### src/rtl/ctrl_sequencer_pkg.sv
// Shared definitions for the multi-cycle control sequencer: FSM states, the
// op_mne opcode map and opcode-class helpers used by the decode logic.
package Definitions;

   typedef enum logic [3:0] {
      S_IDLE     = 4'd0,
      S_FETCH    = 4'd1,
      S_DECODE   = 4'd2,
      S_EXEC     = 4'd3,
      S_MEM_REQ  = 4'd4,
      S_MEM_WAIT = 4'd5,
      S_WB       = 4'd6,
      S_HALT     = 4'd7,
      S_FAULT    = 4'd8
   } ctrl_state;

   // Loads/stores occupy the bottom of the map so the memory class is a range.
   typedef enum logic [3:0] {
      OP_LW  = 4'h0,
      OP_LWL = 4'h1,
      OP_SW  = 4'h2,
      OP_SWL = 4'h3,
      OP_XOR = 4'h4,
      OP_ADD = 4'h5,
      OP_LSR = 4'h6,
      OP_LSL = 4'h7,
      OP_MOV = 4'h8,
      OP_MSK = 4'h9,
      OP_LUT = 4'hA,
      OP_SNE = 4'hB,
      OP_SEQ = 4'hC,
      OP_BOO = 4'hD,
      OP_BOL = 4'hE
   } op_mne;

   localparam logic [3:0] OP_HALT = 4'hF;

   function automatic logic is_mem(input logic [3:0] op);
      return (op == OP_LW) || (op == OP_LWL) || (op == OP_SW) || (op == OP_SWL);
   endfunction

   function automatic logic is_store(input logic [3:0] op);
      return (op == OP_SW) || (op == OP_SWL);
   endfunction

   function automatic logic is_cmp(input logic [3:0] op);
      return (op == OP_SNE) || (op == OP_SEQ);
   endfunction

   function automatic logic is_branch(input logic [3:0] op);
      return (op == OP_BOO) || (op == OP_BOL);
   endfunction

endpackage

### src/rtl/ctrl_sequencer_perf_counters.sv
// Saturating busy-cycle and retired-instruction counters for the sequencer.
// Only instantiated when CTRL_PERF_CNT_EN is defined.
module ctrl_perf_counters #(
   parameter int CNT_W = 16
) (
   input  logic             Clk,
   input  logic             Reset,
   input  logic             busy,
   input  logic             retire,
   output logic [CNT_W-1:0] cycle_count,
   output logic [CNT_W-1:0] instr_count
);

   always_ff @(posedge Clk) begin
      if (!Reset) begin
         cycle_count <= '0;
         instr_count <= '0;
      end else begin
         // Both counters stick at all-ones rather than wrapping.
         if (busy && (cycle_count != '1))
            cycle_count <= cycle_count + 1'b1;
         if (retire && (instr_count != '1))
            instr_count <= instr_count + 1'b1;
      end
   end

endmodule

### src/rtl/ctrl_sequencer.sv
// Multi-cycle control sequencer: fetch/decode/exec/mem/write-back FSM with a
// data-memory req/ack handshake and timeout. CTRL_PERF_CNT_EN adds counters.
module ctrl_sequencer
   import Definitions::*;
#(
   parameter int IW          = 9,
   parameter int MEM_TIMEOUT = 16,
   parameter int CNT_W       = 16
) (
   input  logic             Clk,
   input  logic             Reset,
   input  logic             Start,
   input  logic [IW-1:0]    Instr,
   input  logic             Flag,
   input  logic             MemAck,
   output logic             MemReq,
   output logic             MemWrite,
   output logic             IrLoad,
   output logic             PcInc,
   output logic             PcLoad,
   output logic             RegWrite,
   output logic             FlagWrite,
   output logic [3:0]       AluOp,
   output logic             Busy,
   output logic             Done,
   output logic             Fault
`ifdef CTRL_PERF_CNT_EN
   ,
   output logic [CNT_W-1:0] CycleCount,
   output logic [CNT_W-1:0] InstrCount
`endif
);

   localparam int WCW = $clog2(MEM_TIMEOUT + 1);

   ctrl_state      state;
   ctrl_state      state_nxt;
   logic [3:0]     ir_op;
   logic [3:0]     op_cur;
   logic [WCW-1:0] wait_cnt;
   logic           wait_last;
   logic           pc_br;
   logic           pc_br_neg;
   logic           instr_unused;

   assign instr_unused = ^Instr[IW-5:0];

   // In DECODE the new opcode is only in ir_op; AluOp still holds the old one.
   assign op_cur    = (state == S_DECODE) ? ir_op : AluOp;
   assign wait_last = (wait_cnt == WCW'(MEM_TIMEOUT - 1));

   always_comb begin
      state_nxt = state;
      case (state)
         S_IDLE:     if (Start) state_nxt = S_FETCH;
         S_FETCH:    state_nxt = S_DECODE;
         S_DECODE:   state_nxt = (ir_op == OP_HALT) ? S_HALT : S_EXEC;
         S_EXEC: begin
            if (is_mem(AluOp))
               state_nxt = S_MEM_REQ;
            else if (is_cmp(AluOp) || is_branch(AluOp))
               state_nxt = S_FETCH;
            else
               state_nxt = S_WB;
         end
         S_MEM_REQ:  state_nxt = S_MEM_WAIT;
         S_MEM_WAIT: begin
            // An ack in the final allowed cycle beats the timeout.
            if (MemAck)
               state_nxt = is_store(AluOp) ? S_FETCH : S_WB;
            else if (wait_last)
               state_nxt = S_FAULT;
         end
         S_WB:       state_nxt = S_FETCH;
         S_HALT:     if (Start) state_nxt = S_FETCH;
         S_FAULT:    state_nxt = S_FAULT;
         default:    state_nxt = S_IDLE;
      endcase
   end

   // Outputs are registered from the next state so they are clean in-cycle.
   always_ff @(posedge Clk) begin
      if (!Reset) begin
         state     <= S_IDLE;
         ir_op     <= OP_LW;
         AluOp     <= OP_LW;
         wait_cnt  <= '0;
         IrLoad    <= 1'b0;
         PcInc     <= 1'b0;
         RegWrite  <= 1'b0;
         FlagWrite <= 1'b0;
         MemReq    <= 1'b0;
         MemWrite  <= 1'b0;
         pc_br     <= 1'b0;
         pc_br_neg <= 1'b0;
         Busy      <= 1'b0;
         Done      <= 1'b0;
         Fault     <= 1'b0;
      end else begin
         state <= state_nxt;
         if (state == S_FETCH)
            ir_op <= Instr[IW-1:IW-4];
         if (state == S_DECODE)
            AluOp <= ir_op;
         wait_cnt <= (state == S_MEM_WAIT) ? wait_cnt + 1'b1 : '0;

         IrLoad    <= (state_nxt == S_FETCH);
         PcInc     <= (state_nxt == S_FETCH);
         RegWrite  <= (state_nxt == S_WB);
         FlagWrite <= (state_nxt == S_EXEC) && is_cmp(op_cur);
         pc_br     <= (state_nxt == S_EXEC) && is_branch(op_cur);
         pc_br_neg <= (op_cur == OP_BOL);
         MemReq    <= (state_nxt == S_MEM_REQ) || (state_nxt == S_MEM_WAIT);
         MemWrite  <= ((state_nxt == S_MEM_REQ) || (state_nxt == S_MEM_WAIT)) && is_store(op_cur);
         Busy      <= !((state_nxt == S_IDLE) || (state_nxt == S_HALT) || (state_nxt == S_FAULT));
         Done      <= (state_nxt == S_HALT);
         Fault     <= (state_nxt == S_FAULT);
      end
   end

   // Branch target select follows the live flag while in EXEC.
   assign PcLoad = pc_br & (Flag ^ pc_br_neg);

`ifdef CTRL_PERF_CNT_EN
   logic retire;

   assign retire = ((state_nxt == S_FETCH) &&
                    ((state == S_EXEC) || (state == S_MEM_WAIT) || (state == S_WB))) ||
                   ((state == S_DECODE) && (state_nxt == S_HALT));

   ctrl_perf_counters #(
      .CNT_W (CNT_W)
   ) u_perf (
      .Clk         (Clk),
      .Reset       (Reset),
      .busy        (Busy),
      .retire      (retire),
      .cycle_count (CycleCount),
      .instr_count (InstrCount)
   );
`endif

endmodule
### config.mk
export PLATFORM = ihp-sg13g2
export DESIGN_NAME = ctrl_sequencer
export DESIGN_NICKNAME = d
export VERILOG_FILES = /design/src/rtl/ctrl_sequencer_pkg.sv /design/src/rtl/ctrl_sequencer_perf_counters.sv /design/src/rtl/ctrl_sequencer.sv
export SDC_FILE = /design/constraint.sdc
export NUM_CORES = 1
export LEC_CHECK = 0
export ABC_AREA = 1
export ABC_CLOCK_PERIOD_IN_PS = 1900
export BUFFER_PORTS_ARGS = -buffer_cell sg13g2_buf_2
export CORE_ASPECT_RATIO = 0.75
export CORE_MARGIN = 22
export CORE_UTILIZATION = 40
export CTS_CLUSTER_SIZE = 8
export DETAILED_ROUTE_END_ITERATION = 10
export GPL_TIMING_DRIVEN = 0
export HOLD_SLACK_MARGIN = 0.1
export PLACE_DENSITY_LB_ADDON = 0.3
export SYNTH_ARGS = -nofsm -noshare
export SYNTH_HDL_FRONTEND = slang
export SYNTH_SLANG_ARGS = --single-unit
### constraint.sdc
create_clock -name Clk -period 1.9 [get_ports Clk]
set_input_delay 0.19 -clock Clk [delete_from_list [all_inputs] [get_ports Clk]]
set_output_delay 0.19 -clock Clk [all_outputs]
set_load 0.02 [all_outputs]
[Yosys cells after proc, flatten, opt, wreduce, memory -nomap -nowiden]
Index checks and enable logic that the tools add are counted.
Operators by class
  bitwise logic cells: 2
  mux-type cells: 9
  reduce and logical (&&, ||, !) cells: 22
  add/sub/neg operators: 1
  equal/unequal tests: 30
Operators by type and width (number)
  $eq 4x4->1 const B: 11
  $eq 4x3->1 const B: 8
  $pmux 4 s8: 1
  $eq 4x2->1 const B: 7
  $mux 4: 4
  $logic_or 1x1->1: 13
  $eq 4x1->1 const B: 3
  $logic_not 4->1: 3
  $mux 3: 4
  $add 5x1->5 const B: 1
  $eq 5x4->1 const B: 1
  $logic_and 1x1->1: 3
  $reduce_and 2->1: 1
  $reduce_or 2->1: 1
  $and 1x1->1: 1
  $logic_not 1->1: 1
  $xor 1x1->1: 1
Word-level totals
  output and inout bits: 14
  register bits: 27
  input port bits: 14
  logic and storage cells: 78

[Logic depth before layout (Yosys ltp)]
Gate-level depths: netlist of the first run.
  word-level depth: 10
  gate-level depth with buffers: 10
  depth with buffers taken out: 10

[Worst setup path before layout of the first run]
OpenSTA, ideal clock, no wires.
  path kind: register to register
  start: register, netlist name Fault
  end: register FlagWrite
  buffers on the path: 0
  arrival time: 0.923 ns
  library setup time: 0.122 ns
  cell stages (with the launch flop): 8
  path slack: 0.856 ns
  cell sequence: dfrbpq_1 -> nor2_2 -> nand2_2 -> o21ai_1 -> nand2_2 -> o21ai_1 -> nand3_1 -> nor2_1
RTL lines
  to (signal assigned): RTL line ctrl_sequencer.sv:110  | FlagWrite <= (state_nxt == S_EXEC) && is_cmp(op_cur);
  to (decl): RTL line ctrl_sequencer.sv:22  | output logic FlagWrite,

[Final worst setup path of the first run]
  start: register state[1]
  end: register FlagWrite
On the way
  longest elaborated chain between the ends: 5
Ends and longest elaborated chain
  from (decl): RTL line ctrl_sequencer.sv:36  | ctrl_state state;
  from (signal assigned): RTL line ctrl_sequencer.sv:100  | state <= state_nxt;
  $eq 4x3->1, or another cell as far along: RTL line ctrl_sequencer.sv:54  | case (state)
  $reduce_or 2->1 (no source line), or another cell as far along
  $pmux 4 s8 or $eq 4x4->1 (tied branches): RTL line ctrl_sequencer.sv:54, ctrl_sequencer_pkg.sv:47
  $eq 4x2->1 or $logic_or 1x1->1 (tied branches): RTL line ctrl_sequencer.sv:110, ctrl_sequencer_pkg.sv:47
  $logic_and 1x1->1 (*): RTL line ctrl_sequencer.sv:110
Every way passes the cells marked *; elsewhere a longest branch is shown, timed or not.
A chain may end at the register's enable or synchronous reset.

==> impl_metrics.toml, run 1 <==
[die]
fp.dieArea_sq_um = 14920
die_w_um = 133.9
ioPinCount = 28
fp.dieH_um = 111.4
rows = 17
initial_core_util_pct = 42.06
core_sq_um = 5768
tapCellCount = 0

[synthesis]
synth_area_sq_um = 2426
syn_avg_cell_area_sq_um = 13.94
ys_seq_area_share_pct = 52.51
synthFlopType = "dfrbpq_1"
yosysWarningCount = 1
synth.area.top_cells = "dfrbpq_1, nand2_1, nor2_1"
synth-seq-cells = 26
synth_area_leader_cell = "dfrbpq_1"
synth_top_area_share_pct = 52.51
postSynthCellCount = 174
yosysUniqueCellTypes = 18

[critical_path]
worstPathArrival_ps = 1340
crit_type = "flop to flop"
critPathBufInv = 2
crit_required_ps = 1970
cp-end-kind = "flop"
critPathTopFamily = "simple AND/OR/NAND/NOR gates"
crit_path_cell_trace = "inv_2 > nor2_2 > nand2_2 > buf_1 > o21ai_1 > nand2_2 > o21ai_1 > nand3_1 > nor2_1"
cp_slowest_cell = "o21ai_1"
max_stage_delay_ps = 250
cp_max_fo = 8
critPathLaunchType = "flop"

[place]
hpwl_um = 3355
numPortBuffers = 22
place_congestion = 0.4937
numPlacedInstances = 223
dpl_worst_slack_ps = 656.1

[clocking]
path_clk_slew_ps = 50
cts_sinks = 26
cts-root-buf = "buf_4"
clk_path_buf_depth = 2
h-tree-depth = 2
cts_tree = "done"
cts_hold_buf = 0
cts_made_buffers = 5
cts_resized = 0
clock_latency_ps = 200
post-cts-setup-buffers = 0

[global_routing]
grt_max_degree = 9
antenna_found_initial = 0
grt_first_pass_wirelength_um = 6645
grt_pass1_vias = 1210
groute.usage.overall_pct = 4.115
grt.overflow.total = 0

[run_status]
status = "finished clean"

[sta]
relSlewSlack_pct = 90.14
rsz0062_at_grt = "false"
fin_crit_ps = 1266
hold_viol = 0
fin_skew_ps = 6.549
slew_viol_final = 0
final-setup-viol-count = 0
setup_tns_ps = 0
drv_fanout = 0
worst_pin_slew_ps = 247.2
period_share_pct = 66.62
clock.fmax_mhz = 790.0
worst_slack_ps = 634.2

[job]
cap_violations = 0

[final_layout]
antenna_cells = 0
post-route-util_pct = 50.36
fin_nets = 244
final_common_cell = "nand2_1"
n_fill_cell = 364
drive_above_1_share_pct = 16.52
area_delta_synth_final_pct = 19.75
final_cell_mix = "nand2_1, nor2_1, dfrbpq_1, tiehi, inv_1"
final_cells = 230

[power_and_ir_drop]
power_density_nw_per_um2 = 510.9
p_leak_nw = 183.6
irDropWorstVdd_mv = 2.348

[worst_hold_path]
hp-class = "input pin to flop"

[drt]
drc = 0
via_count = 1110
vias_per_cell = 4.826
routed_wl_um = 4086
avgRoutedWirePerCell_um = 17.77
ant_nets = 0
dr.pass1.iters = 3
drt_iter0_markers = 73
metrics by stage:
step                      hold WS [ps]  total power [mW]  area [sq um]
final                            151.2             1.484          2905
after global routing             145.8             1.576          2905
after CTS                        145.7             1.500          2905
after detailed placement         282.5             1.279          2821
after global placement           274.8             1.266          2807
after floorplan                  258.7             1.169          2607
cell usage after synthesis, types with 3 or more instances:
cell / number
nor2b_1: 4
nor3_1: 7
inv_1: 23
o21ai_1: 10
nand2_1: 36
dfrbpq_1: 26
nor2_1: 29
a21oi_1: 8
nand2_2: 3
and2_1: 4
nor2_2: 5
nand3_1: 10
logic make-up after synthesis:
family | synth area share [%]
and+or+nand+nor | 33.66
buffers and inverters | 6.358
DFF | 52.51
AOI/OAI and AO/OA | 7.179
other | 0.2992
worst register-to-register path: cells and delay by family, from the launching register on:
family | cells | stage delay [ps]
flops | 1 | 230
simple gates | 5 | 410
compound gates | 2 | 300
buf+inv | 2 | 190
power breakdown:
part	switching (mW)	internal, mW	total [mW]
Combinational	0.235	0.126	0.361
Sequential	0.0431	0.863	0.906
Clock	0.116	0.100	0.217
area by class of cell:
class,instances,area [sq um],share of cell area [%]
Sequential cell,26,1274,43.85
Multi-Input combinational cell,120,990.7,34.10
Timing Repair Buffer,24,214.1,7.370
Tie cell,26,188.7,6.496
Inverter,25,139.7,4.810
Clock buffer,5,72.58,2.498
Buffer,2,14.52,0.4997
Clock inverter,2,10.89,0.3748
layer usage:
metal | wire length, um | part of all wire [%] | GRT usage (%)
Metal3 | 2122 | 52 | 7.753
Metal2 | 1914 | 47 | 8.790
Metal5 | 0 | 0 | 0
Metal4 | 49 | 1.2 | 0
worst paths after layout:
| kind | slack, ps | startpoint | end | depth (start not counted) |
|---|---|---|---|---|
| max reg2reg | 630 | state[1] | FlagWrite | 9 |
| min | 150 | Instr[7] | ir_op[2] | 3 |
| min reg2reg | 290 | wait_cnt[0] | wait_cnt[0] | 1 |
| max | 630 | state[1] | FlagWrite | 9 |
state kept, by name (all words and copies together), names as in the netlist:
name and cells:
MemWrite 1, Fault 1, Busy 1, FlagWrite 1, AluOp 4, Done 1
RegWrite 1, MemReq 1, state 3, pc_br 1, PcInc 1, ir_op 4
pc_br_neg 1, wait_cnt 5
Power figures use the tool's default switching activity.
==> inputs of run 2 (changes only) <==
--- a/config.mk
+++ b/config.mk
@@ -6,7 +6,7 @@
 export NUM_CORES = 1
 export LEC_CHECK = 0
 export ABC_AREA = 1
-export ABC_CLOCK_PERIOD_IN_PS = 1900
+export ABC_CLOCK_PERIOD_IN_PS = 1200
 export BUFFER_PORTS_ARGS = -buffer_cell sg13g2_buf_2
 export CORE_ASPECT_RATIO = 0.75
 export CORE_MARGIN = 22
==> constraint.sdc (replaced) <==
create_clock -name Clk -period 1.2 [get_ports Clk]
set_input_delay 0.12 -clock Clk [delete_from_list [all_inputs] [get_ports Clk]]
set_output_delay 0.12 -clock Clk [all_outputs]
set_load 0.02 [all_outputs]
==> run 2 against run 1 <==
Sequential cell count unchanged. Clock power up 58%. Die area unchanged. Utilization up 3.4 points. Total power up 68%. Sequential power up 60%. Hold slack worse by 31 ps. Sequential share of layout area down 2.5 points. Non-clock buffer count up 17. Combinational power up 96%. First-iteration DRC count up 14%. Via count up 5.6%.
==> impl_metrics.toml, run 2 (synthesis gave the netlist of run 1 again) <==
[run_status]
status = "finished clean"

[power_and_ir_drop]
p_leak_nw = 175.1
p_int_mw = 1.822
p_sw_share_pct = 26.93
design_power_total_mw = 2.493
irDropWorstVdd_mv = 4.330
power.share.sequential_pct = 58.0
pwr-share-comb_pct = 28.3
power_switching_mw = 0.6715
pwr-share-clk_pct = 13.7
power_density_nw_per_um2 = 803.6

[sta]
final-setup-viol-count = 0
period_share_pct = 95.95
worst_pin_slew_ps = 210.8
fin_crit_ps = 1151
drv_fanout = 0
worst_slack_ps = 48.62
slew_viol_final = 0
holdWs_ps = 120.2
clock.fmax_mhz = 868.5
setup_tns_ps = 0
hold_viol = 0
rsz0062_at_grt = "true"
fin_skew_ps = 6.116
relSlewSlack_pct = 91.59

[die]
die_w_um = 133.9
tapCellCount = 0
rows = 17
ioPinCount = 28
fp.dieArea_sq_um = 14920
core_sq_um = 5768
initial_core_util_pct = 42.06
fp.dieH_um = 111.4

[final_layout]
n_fill_cell = 351
regMostFlops = "wait_cnt"
post-route-util_pct = 53.79
antenna_cells = 0
design_area_sq_um = 3103
drive_above_1_share_pct = 20.24
fin_nets = 261
final_cells = 247
final_cell_mix = "nand2_1, nor2_1, tiehi"
reg.largest.list = "wait_cnt: 5 flops, AluOp: 4 flops, ir_op: 4 flops"
largest_reg_flops = 5
final_common_cell = "nand2_1"
area_delta_synth_final_pct = 27.90

[drt]
routed.top_layer = "Metal4"
vias_per_cell = 4.745
metal2_length_um = 2093
routed_wl_um = 4264
metal3WireLength_um = 2124
drc = 0
via_count = 1172
ant_nets = 0
dr.pass1.iters = 4
avgRoutedWirePerCell_um = 17.26
drt_iter0_markers = 83
dr_wl_metal4_um = 46

[critical_path]
r2r_slack_ps = 50
worstReg2RegStart = "state[1]"
cp_max_fo = 8
crit_start = "state[1]"
rr_endpoint = "FlagWrite"
worstPathArrival_ps = 1220
cp_slowest_cell = "dfrbpq_2"
crit_end = "FlagWrite"
critPathLaunchType = "flop"
crit_type = "flop to flop"
worst-r2r-cell-count = 10
crit_path_cell_trace = "inv_4 > nor2_2 > nand2_2 > buf_8 > nand2_2 > o21ai_1 > buf_1 > o21ai_1 > nand3_1 > nor2_1"
max_stage_delay_ps = 220
cp-end-kind = "flop"
crit_required_ps = 1270

[place]
numPortBuffers = 22
place_congestion = 0.4937
dpl-instance-area_sq_um = 2821
dpl_worst_slack_ps = -43.91
numPlacedInstances = 223
hpwl_um = 3355

[clocking]
cts_made_buffers = 5
cts_sinks = 26
clk_path_buf_depth = 2
cts_tree = "done"
path_clk_slew_ps = 50
cts-root-buf = "buf_4"
clock_latency_ps = 200
h-tree-depth = 2

[global_routing]
grt_max_degree = 9
grt.overflow.total = 0
antenna_found_initial = 0
groute.usage.overall_pct = 4.149
grt_first_pass_wirelength_um = 6724
grt_pass1_vias = 1223

[job]
cap_violations = 0

[worst_hold_path]
hp-class = "input pin to flop"
run 2: cell count changes in the layout (fill, tap and decap cells not counted), sizes merged:
cell | before | now
buf | 31 | 45
dlygate4sd3 | 0 | 3
run 2: how the worst min path moves through the flow:
stage                            from  slack (ps)           to  cells past startpoint
after floorplan              Instr[7]         220     ir_op[2]                      2
after global placement    wait_cnt[0]         270  wait_cnt[0]                      1
after detailed placement  wait_cnt[0]         280  wait_cnt[0]                      1
after CTS                    Instr[5]         110     ir_op[0]                      3
after global routing         Instr[6]         110     ir_op[1]                      3
final                        Instr[5]         120     ir_op[0]                      3
run 2: power groups by stage:
stage,logic [mW],clock network [mW],registers [mW]
3_3_place_gp,0.559,0,1.45
6_report,0.706,0.342,1.45
4_1_cts,0.620,0.366,1.44
5_1_grt,0.790,0.396,1.45
2_1_floorplan,0.389,0,1.46
3_5_place_dp,0.573,0,1.45
run 2: metal layers:
metal | vias to the layer above | GRT usage, %
Metal5 | - | 0
Metal1 | 679 | -
Metal4 | 0 | 0
Metal2 | 485 | 8.949
Metal3 | 8 | 7.753
run 2: area by class of cell:
type | count | area, sq um | area share, %
Clock inverter | 2 | 10.89 | 0.3509
Clock buffer | 5 | 72.58 | 2.339
Buffer | 2 | 14.52 | 0.4678
Timing Repair Buffer | 41 | 384.7 | 12.40
Inverter | 25 | 143.3 | 4.620
Multi-Input combinational cell | 120 | 1005 | 32.40
Tie cell | 26 | 188.7 | 6.082
Sequential cell | 26 | 1283 | 41.35
run 2: critical path, delay by kind of cell (launching register included):
family | cells | cell delay (ps)
AO/OA/AOI/OAI | 2 | 210
buffers and inverters | 3 | 250
flip-flops | 1 | 220
AND/OR/NAND/NOR | 5 | 360
run 2: repair_timing:
action                     CTS  global route
setup endpoints to repair    2             7
hold endpoints to repair     3             0
pin swaps                    2            12
gates resized for setup      2            12
setup buffers                5            10
hold buffers                 3             0
==> inputs of run 3 (changes only) <==
--- a/config.mk
+++ b/config.mk
@@ -13,7 +13,6 @@
 export CORE_UTILIZATION = 40
 export CTS_CLUSTER_SIZE = 8
 export DETAILED_ROUTE_END_ITERATION = 10
-export GPL_TIMING_DRIVEN = 0
 export HOLD_SLACK_MARGIN = 0.1
 export PLACE_DENSITY_LB_ADDON = 0.3
 export SYNTH_ARGS = -nofsm -noshare
==> run 3 against run 2 <==
Clock skew decreased by 3.8 ps. Cell area increased by 0.99%. Sequential share of layout area decreased by 0.41 points. Sequential cell count unchanged. Worst setup slack got worse by 7.2 ps. Global-route usage increased by 0.075 points. Via count increased by 5.7%. Maximum frequency decreased by 0.63%. Largest cell class unchanged. Non-clock buffer count increased by 3. Total power decreased by 0.25%. Register-to-register slack about the same.
==> impl_metrics.toml, run 3 (synthesis gave the netlist of run 1 again) <==
[run_status]
status = "finished clean"

[global_routing]
grt.overflow.total = 0
antenna_found_initial = 0
grt_use_metal3_pct = 7.801
metal4_usage_pct = 0
grt_max_degree = 8
groute.usage.overall_pct = 4.224
grt_first_pass_wirelength_um = 6940
grt-busiest-layer = "Metal2"
grt_pass1_vias = 1275
use_metal2_pct = 9.236

[critical_path]
cp-end-kind = "flop"
r2r_slack_ps = 40
rr_endpoint = "FlagWrite"
worst-r2r-cell-count = 9
crit_required_ps = 1280
cp_slowest_cell = "dfrbpq_2"
crit_start = "state[1]"
cp_max_fo = 3
max_stage_delay_ps = 220
worstReg2RegStart = "state[1]"
crit_end = "FlagWrite"
crit_path_cell_trace = "buf_1 > nor2_1 > nand2_1 > nor2b_1 > nand2_1 > nor2_2 > nand3_1 > nand2b_2 > nor2_1"
critPathLaunchType = "flop"
crit_type = "flop to flop"
worstPathArrival_ps = 1230

[sta]
period_share_pct = 96.55
hold_viol = 0
clock.fmax_mhz = 863.1
holdWs_ps = 125.8
slew_viol_final = 0
fin_skew_ps = 2.305
fin_crit_ps = 1159
worst_pin_slew_ps = 237.8
worst_slack_ps = 41.38
rsz0062_at_grt = "true"
setup_tns_ps = 0
relSlewSlack_pct = 90.52
final-setup-viol-count = 0
drv_fanout = 0

[drt]
avgRoutedWirePerCell_um = 17.78
ant_nets = 0
vias_per_cell = 4.956
via_count = 1239
dr.pass1.iters = 4
routed_wl_um = 4446
drc = 0
drt_iter0_markers = 85

[clocking]
h-tree-depth = 2
cts-root-buf = "buf_4"
clock_latency_ps = 200
clk_path_buf_depth = 2
cts_made_buffers = 5
cts_sinks = 26
cts_tree = "done"
path_clk_slew_ps = 50

[die]
fp.dieH_um = 111.4
ioPinCount = 28
rows = 17
die_w_um = 133.9
initial_core_util_pct = 42.06
tapCellCount = 0
core_sq_um = 5768
fp.dieArea_sq_um = 14920

[final_layout]
final_common_cell = "nand2_1"
regMostFlops = "wait_cnt"
post-route-util_pct = 54.33
final_cell_mix = "nand2_1, tiehi, nor2_1, inv_1, buf_2"
fin_nets = 264
drive_above_1_share_pct = 22.40
largest_reg_flops = 5
final_cells = 250
design_area_sq_um = 3133
antenna_cells = 0
area_delta_synth_final_pct = 29.17
reg.largest.list = "wait_cnt: 5 flops, AluOp: 4 flops, ir_op: 4 flops"

[worst_hold_path]
hp-class = "input pin to flop"

[power_and_ir_drop]
irDropWorstVdd_mv = 6.361
design_power_total_mw = 2.487
p_leak_nw = 174.0
power_density_nw_per_um2 = 793.7

[place]
place_congestion = 0.4964
numPlacedInstances = 225
hpwl_um = 3298
dpl_worst_slack_ps = 67.30
numPortBuffers = 22
dpl-instance-area_sq_um = 2836

[job]
cap_violations = 0
[run 3: changes by cell type in the layout (fill, tap and decap cells not counted), sizes merged]
| cell | before | now |
|---|---|---|
| dlygate4sd3 | 3 | 2 |
| buf | 45 | 49 |
[run 3: layout make-up]
cell class | count | area (sq um)
clock buffer | 5 | 72.58
tie | 26 | 188.7
timing repair buffer | 46 | 397.4
clock inverter | 2 | 10.89
fill | 348 | 2635
sequential | 26 | 1283
multi-input combinational | 120 | 1038
inverter | 25 | 143.3
[run 3: routing by layer]
layer | wire length (um) | up-vias
Metal1 | - | 685
Metal2 | 2151 | 528
Metal4 | 135 | 0
Metal5 | 0 | -
Metal3 | 2160 | 26
[run 3: how the worst min path moves through the flow]
stage                 from           to  slack, ps  cells past startpoint
2_1_floorplan     Instr[7]     ir_op[2]        220                      2
3_3_place_gp   wait_cnt[0]  wait_cnt[0]        280                      1
3_5_place_dp   wait_cnt[0]  wait_cnt[0]        280                      1
4_1_cts           Instr[5]     ir_op[0]        120                      3
5_1_grt           Instr[6]     ir_op[1]        110                      3
6_report          Instr[5]     ir_op[0]        130                      3
[run 3: worst max-delay path, delay by kind of cell, from the launching register on]
family / cells / cell delay [ps]
and+or+nand+nor: 8 / 740
DFF: 1 / 220
buffers and inverters: 1 / 80
[run 3: repair_timing]
action                                  4_1_cts  5_1_grt
setup buffers                                 0       16
hold buffers                                  2        0
endpoints found under the setup margin        0        7
resized for setup                             0       18
endpoints found under the hold margin         2        0
[run 3: power breakdown]
group	internal (mW)	switching, mW	total (mW)
logic	0.271	0.430	0.701
clock network	0.159	0.182	0.341
registers	1.37	0.0714	1.44
